**config.mk**
```make
export PLATFORM = asap7
export DESIGN_NAME = fifo_param
export DESIGN_NICKNAME = d
export VERILOG_FILES = /design/src/rtl/fifo_param.sv
export SDC_FILE = /design/constraint.sdc
export NUM_CORES = 1
export LEC_CHECK = 0
export CAP_MARGIN = 15
export CORE_ASPECT_RATIO = 1.25
export CORE_MARGIN = 1
export CORE_UTILIZATION = 40
export CORNER = WC
export CTS_CLUSTER_SIZE = 40
export DETAILED_ROUTE_END_ITERATION = 10
export DONT_BUFFER_PORTS = 1
export GPL_TIMING_DRIVEN = 0
export SLEW_MARGIN = 20
export SYNTH_ARGS = -nofsm -noshare
export SYNTH_HDL_FRONTEND = slang
export SYNTH_SLANG_ARGS = --single-unit
```
**constraint.sdc**
```tcl
# times in ps, capacitances in fF
create_clock -name clk -period 760 [get_ports clk]
set_clock_uncertainty 15 [all_clocks]
set_input_delay 0 -clock clk [delete_from_list [all_inputs] [get_ports clk]]
set_output_delay 0 -clock clk [all_outputs]
set_load 2 [all_outputs]
```
**src/rtl/fifo_param.sv**
```systemverilog
// fifo_param: parametrised synchronous FIFO with almost-full/empty thresholds and overflow/underflow pulses; FIFO_PARAM_FWFT_EN selects a first-word-fall-through read port.
// Latency: a write is visible from its own edge, standard read data is registered one cycle; a full FIFO rejects writes unless a read is accepted the same cycle.
module fifo_param #(
    parameter int WIDTH      = 8,
    parameter int DEPTH_LOG2 = 3,
    parameter int AF_THRESH  = 6,
    parameter int AE_THRESH  = 2
) (
    input  logic                  clk,
    input  logic                  rst,
    input  logic [WIDTH-1:0]      data_in,
    input  logic                  wr_in,
    input  logic                  rd_in,
    output logic [WIDTH-1:0]      data_out,
    output logic                  empty,
    output logic                  full,
    output logic                  almost_empty,
    output logic                  almost_full,
    output logic [DEPTH_LOG2:0]   fifo_cnt,
    output logic                  overflow,
    output logic                  underflow
);

    localparam int DEPTH = 1 << DEPTH_LOG2;
    localparam int PTR_W = DEPTH_LOG2;
    localparam int CNT_W = DEPTH_LOG2 + 1;
    localparam logic [CNT_W-1:0] CNT_FULL = CNT_W'(DEPTH);
    localparam logic [CNT_W-1:0] AF_C     = CNT_W'(AF_THRESH);
    localparam logic [CNT_W-1:0] AE_C     = CNT_W'(AE_THRESH);

    logic [WIDTH-1:0] mem_q [DEPTH];

    logic [PTR_W-1:0] wr_ptr_q, wr_ptr_d;
    logic [PTR_W-1:0] rd_ptr_q, rd_ptr_d;
    logic [CNT_W-1:0] cnt_q, cnt_d;
    logic             empty_q, empty_d;
    logic             full_q, full_d;
    logic             ae_q, ae_d;
    logic             af_q, af_d;
    logic             ovf_q, ovf_d;
    logic             udf_q, udf_d;
    logic             wr_acc;
    logic             rd_acc;

    // A read on empty is refused even if a write lands the same cycle; a write
    // on full goes through only when the head is being popped alongside it.
    always_comb begin
        rd_acc   = rd_in && !empty_q;
        wr_acc   = wr_in && (!full_q || rd_acc);
        wr_ptr_d = wr_ptr_q;
        rd_ptr_d = rd_ptr_q;
        cnt_d    = cnt_q;
        if (wr_acc) begin
            wr_ptr_d = wr_ptr_q + PTR_W'(1);
        end
        if (rd_acc) begin
            rd_ptr_d = rd_ptr_q + PTR_W'(1);
        end
        case ({wr_acc, rd_acc})
            2'b10:   cnt_d = cnt_q + CNT_W'(1);
            2'b01:   cnt_d = cnt_q - CNT_W'(1);
            default: cnt_d = cnt_q;
        endcase
        empty_d = (cnt_d == '0);
        full_d  = (cnt_d == CNT_FULL);
        ae_d    = (cnt_d <= AE_C);
        af_d    = (cnt_d >= AF_C);
        ovf_d   = wr_in && !wr_acc;
        udf_d   = rd_in && !rd_acc;
    end

    always_ff @(posedge clk or negedge rst) begin
        if (!rst) begin
            wr_ptr_q <= '0;
            rd_ptr_q <= '0;
            cnt_q    <= '0;
            empty_q  <= 1'b1;
            full_q   <= 1'b0;
            ae_q     <= 1'b1;
            af_q     <= 1'b0;
            ovf_q    <= 1'b0;
            udf_q    <= 1'b0;
        end else begin
            wr_ptr_q <= wr_ptr_d;
            rd_ptr_q <= rd_ptr_d;
            cnt_q    <= cnt_d;
            empty_q  <= empty_d;
            full_q   <= full_d;
            ae_q     <= ae_d;
            af_q     <= af_d;
            ovf_q    <= ovf_d;
            udf_q    <= udf_d;
        end
    end

    // Storage carries no reset; only the pointers define what is valid.
    always_ff @(posedge clk) begin
        if (wr_acc) begin
            mem_q[wr_ptr_q] <= data_in;
        end
    end

`ifdef FIFO_PARAM_FWFT_EN
    assign data_out = empty_q ? '0 : mem_q[rd_ptr_q];
`else
    logic [WIDTH-1:0] dout_q;

    // On a full read+write the old head is captured before the same slot is overwritten.
    always_ff @(posedge clk or negedge rst) begin
        if (!rst) begin
            dout_q <= '0;
        end else if (rd_acc) begin
            dout_q <= mem_q[rd_ptr_q];
        end
    end

    assign data_out = dout_q;
`endif

    assign fifo_cnt     = cnt_q;
    assign empty        = empty_q;
    assign full         = full_q;
    assign almost_empty = ae_q;
    assign almost_full  = af_q;
    assign overflow     = ovf_q;
    assign underflow    = udf_q;

endmodule

```
Yosys cells after proc, flatten, opt, wreduce, memory -nomap -nowiden
Memory sizes are Yosys's and may differ from the RTL's. A register that Yosys moved wholly into a read port is not among the register bits.
Index checks and enable logic that the tools add are counted.
{ "op_classes": {"n_reduce_logical": 11, "add_sub_neg": 4, "n_lt_le_gt_ge": 2, "eq_ne": 3, "muxes": 3} }
{ "ops": {"columns": ["cell", "count"], "rows": [
  ["4-bit one-hot mux with 2 select lines", 1],
  ["3-bit by 1-bit adder with 3-bit output (second input constant)", 2],
  ["1-bit logical NOT", 5],
  ["4-bit by 1-bit adder with 4-bit output (second input constant)", 1],
  ["4-bit equality test (second input constant)", 1],
  ["4-bit by 3-bit >= comparator with 1-bit output (second input constant)", 1],
  ["4-bit by 2-bit <= comparator with 1-bit output (second input constant)", 1],
  ["1-bit logical AND", 4],
  ["4-bit logical NOT", 1],
  ["4-bit by 1-bit subtractor with 4-bit output (second input constant)", 1],
  ["2-bit by 1-bit equality test with 1-bit output (second input constant)", 1],
  ["2-bit equality test (second input constant)", 1],
  ["1-bit two-way mux", 2],
  ["1-bit logical OR", 1]
]} }
{ "totals": {"ff_bits": 16, "memories": 1, "out_inout_bits": 18, "ram_bits": 64, "word_cells": 33, "in_bits": 12} }
{ "memory_table": {"columns": ["memory", "depth", "width", "read_ports", "rd_clocked_by_memory_dff", "write_ports", "line", "rtl"], "rows": [
  ["mem_q", 8, 8, 1, 1, 1, "31", "logic [WIDTH-1:0] mem_q [DEPTH];"]
]} }

Logic depth before layout (Yosys ltp)
{ "depth": {"depth_word": 7, "ltp_mapped": 10, "depth_no_buf": 9} }

Worst setup path before layout
OpenSTA, ideal clock, no wires.
{ "synth_path": {"kind": "register to register", "from": "reg empty_q (netlist: empty)", "to": "reg empty_q (netlist: empty)", "synth_period_minus_slack_ps": 520.1, "arrival_ps": 494.0, "path_slack_ps": 239.9, "path_stages_with_launch": 10, "required_ps": 733.8, "n_path_buf": 2, "setup_ps": 11.2, "cell_sequence": "DFFASRHQNx1 AND2x2 BUFx2 AND2x2 FAx1 AO21x1 AND2x2 AO21x1 OA211x2 BUFx2"} }
{ "synth_via": {"elab_chain_len": 7, "word_cells_on_any_way": 8, "cone_classes": "eq/ne (2); mux (1); reduce/logical (5)"} }
{ "synth_rtl": {"columns": ["element", "line", "rtl"], "rows": [
  ["from (decl)", "36", "logic empty_q, empty_d;"],
  ["from (signal assigned)", "87", "empty_q <= empty_d;"],
  ["1-bit logical NOT *", "48", "rd_acc = rd_in && !empty_q;"],
  ["1-bit logical AND *", "48", null],
  ["1-bit logical OR", "49", "wr_acc = wr_in && (!full_q || rd_acc);"],
  ["1-bit logical AND", "49", null],
  ["2-bit by 1-bit equality test with 1-bit output or 2-bit equality test (tied branches)", "59", "case ({wr_acc, rd_acc})"],
  ["4-bit one-hot mux with 2 select lines *", "59", null],
  ["4-bit logical NOT *", "64", "empty_d = (cnt_d == '0);"],
  ["named net empty_d", "36", null]
]} }
Mark *: on every way through the listed nets, which the timed path passes. The rest lies on a longest branch.
A chain may end at the register's enable or synchronous reset.

Worst setup path in the final report
Ends and elaborated chain as after synthesis.

==> run_results.csv <==
group,metric,value,unit
global_route,grt_pass1_vias,4022,
sta,hold_violations,0,
die,fp.dieArea,209.3,µm²
setup_path,cp.required,838,ps
synth,avgSynthCellArea,0.1352,µm²
sta,fin_tns_setup,0,ps
sta,slew_headroom,0.4784,
setup_path,critPathMaxFanout,10,
setup_path,worstPathArrival,645,ps
setup_path,cp_common_cell,"AND2x2",
global_route,grt_usage,0.07504,
synth,ys_warn_count,1,
sta,period_share,0.7463,
final_layout,antennaDiodeCount,0,
sta,period_needed,567.2,ps
placement,dpl_worst_slack,199.1,ps
route,dr.pass1.iters,3,
clock_network,post-cts-setup-buffers,0,
sta,worst_slack,192.9,ps
clock_network,cts_inserted_buffers,9,
die,rows,51,
final_layout,n_fill_cell,819,
final_layout,area_growth,15.88,%
die,core,152.4,µm²
placement,routabilityCongestion,0.5719,
route,dr_total_vias,4180,
power,finalPower,0.0005738,W
clock_network,clk_path_buf_depth,2,
die,die_h,15.93,µm
final_layout,regArea,27.76,µm²
sta,whs,3.443,ps
route,drt_wl_total,1.257,mm
setup_path,worst_path_largest_cell_delay,117,ps
synth,ys_seq_area_frac,0.4474,
status,status,"complete, no violations",
sta,worstMarginPinSlew,166.9,ps
setup_path,cpLargestDelayFamily,"compound AO/OA/AOI/OAI gates",
clock_network,clkLatencyLatePin,95,ps
job,drv_cap,0,
die,start_util,0.4071,
power,p_leak,757.4,nW
clock_network,clkSinkCount,88,
sta,rsz0062_at_grt,"false",
route,routedWlPerCell,1.907,µm
setup_path,path_class,"register to register",
route,vias_per_cell,6.343,
sta,finalMaxSlewViolations,0,
sta,setup-violations-final,0,
final_layout,drive_gt1_frac,0.4075,
setup_path,rrSetupSlack,193,ps
synth,synth_seq_cells,88,
placement,portBuffers,0,
die,die_w,13.14,µm
clock_network,cts_root_buf,"BUFx4",
sta,fmax,1763,MHz
setup_path,path_buf_inv,2,
synth,synth_cell_type_count,29,
final_layout,fin_nets,565,
global_route,grt_max_degree,25,
global_route,grt_pass1_wl,1.975,mm
synth,syn_inst,459,
die,pin_count,30,
clock_network,clkTransAtPathRegs,39,ps
synth,netlist_area,62.05,µm²
worst_hold_path,hold_path.class,"primary input to asynchronous set/reset pin",
final_layout,multi_input_area,27.63,µm²
route,drtAntennaViolNets,0,
setup_path,critPathSlowestCell,"DFFASRHQNx1",
power,ir_drop,3.332,mV
route,drtIter0Drc,52,
route,drcViolationCount,0,
clock_network,cts_tree,"done",
clock_network,htreeDepth,3,
power,power_density,7980,nW/µm²
placement,place_hpwl,882.5,µm
setup_path,cp-start-kind,"register",
setup_path,path_cells,"AND2x2 -> BUFx2 -> AND2x2 -> FAx1 -> AO21x1 -> AND2x2 -> AO21x1 -> OA211x2 -> BUFx2",
global_route,grt-ovfl-total,0,
setup_path,crit_path_end_kind,"register",
## logic make-up (layout without fill, tap and decap cells)
logic type               after synthesis  count (layout)  synth area share
XOR/XNOR                               7               7           0.01833
buffers and inverters                 90             165            0.1067
AND/OR/NAND/NOR                      151             151            0.2166
other                                  1              24         0.0007049
flip-flops                            88              88            0.4474
adder cells (fa/ha/maj)                1               1          0.003289
AO/OA/AOI/OAI                        121             121            0.2070
## cell type report
class                      instances  area share
sequential                        88      0.3860
multi-input combinational        280      0.3842
inverter                          59     0.03670
clock buffer                      14     0.01967
tie                               24     0.01460
timing repair buffer              59     0.05981
buffer                            31     0.05535
tap                              102     0.04136
clock inverter                     2    0.002230
## final timing paths
check,start,end,depth (start not counted)
worst max-delay path,empty$_DFF_PN1_,empty$_DFF_PN1_,9
worst min-delay path,rst,data_out[2]$_DFFE_PN0P_,5
worst min register to register,mem_q[3][6]$_DFFE_PP_,mem_q[3][6]$_DFFE_PP_,2
worst max register to register,empty$_DFF_PN1_,empty$_DFF_PN1_,9
min in group clk,rd_in,underflow$_DFF_PN0_,5
max in group asynchronous,rst,empty$_DFF_PN1_,5
## state kept, by name, summed over array words and instances, names as in the netlist
register      cells
full              1
overflow          1
wr_ptr_q          3
almost_full       1
fifo_cnt          4
mem_q            64
rd_ptr_q          3
data_out          8
empty             1
underflow         1
almost_empty      1
## worst min-delay path: stages
cell	delay (ps)
BUFx2	19
BUFx2	23
BUFx2	22
BUFx2	24
BUFx2	79
## per-layer routing
metal | GRT usage | wire, µm | vias to the layer above
M7 | 0 | 0 | -
M6 | 0 | 0 | 0
M5 | 0.01839 | 20 | 0
M4 | 0.01749 | 74 | 19
M3 | 0.1662 | 667 | 156
M2 | 0.1592 | 495 | 2353
M1 | - | - | 1652
## per-stage QoR
step | std cells | util | instance area (µm²)
6_report | 659 | 0.4717 | 71.91
5_1_grt | 659 | 0.4717 | 71.91
4_1_cts | 656 | 0.4703 | 71.69
3_5_place_dp | 584 | 0.4332 | 66.03
3_3_place_gp | 584 | 0.4332 | 66.03
2_1_floorplan | 482 | - | 63.06
## report_power, final
part | total, W | internal (W) | switching, W
logic | 0.000280 | 0.000156 | 0.000124
registers | 0.000233 | 0.000195 | 0.0000373
clock network | 0.0000605 | 0.0000259 | 0.0000346
total | 0.000574 | 0.000377 | 0.000196
## synthesized netlist by cell type
library cell | instances | area, µm²
NAND2x1 | 98 | 8.573
OA21x2 | 67 | 6.838
DFFHQNx1 | 64 | 18.66
INVx1 | 57 | 2.493
OA211x2 | 34 | 3.966
DFFASRHQNx1 | 24 | 9.098
OR3x1 | 23 | 2.012
AO21x1 | 14 | 1.225
BUFx2 | 13 | 0.9477
BUFx6f | 13 | 1.895
AND3x1 | 11 | 0.9623
AND2x2 | 8 | 0.6998
XNOR2x2 | 6 | 0.9623
OR4x1 | 5 | 0.5103
BUFx12f | 4 | 1.050
OAI21x1 | 3 | 0.3499
AOI211x1 | 2 | 0.3499
OR2x2 | 2 | 0.1750
AND4x1 | 1 | 0.1021
AOI21x1 | 1 | 0.1166
BUFx3 | 1 | 0.08748
FAx1 | 1 | 0.2041
INVx2 | 1 | 0.05832
INVx4 | 1 | 0.08748
NAND2x2 | 1 | 0.1458
NAND3x1 | 1 | 0.1604
OR3x2 | 1 | 0.1021
TIEHIx1 | 1 | 0.04374
XNOR2x1 | 1 | 0.1750
## layout by cell type, fill, tap and decap left out, drive strengths merged
master     count
AOI21          1
AO21          14
BUF          104
DFFHQN        64
OR4            5
NAND3          1
OA211         34
OAI21          3
TIEHI         24
OR3           24
AND4           1
AND3          11
INV           61
AND2           8
NAND2         99
DFFASRHQN     24
AOI211         2
OA21          67
XNOR2          7
FA             1
OR2            2
## repair_timing
item / 4_1_cts / 5_1_grt
hold buffers: 56 / 3
hold endpoints to repair: 107 / 9
resized for setup: 0 / 0
Power figures use the tool's default switching activity.
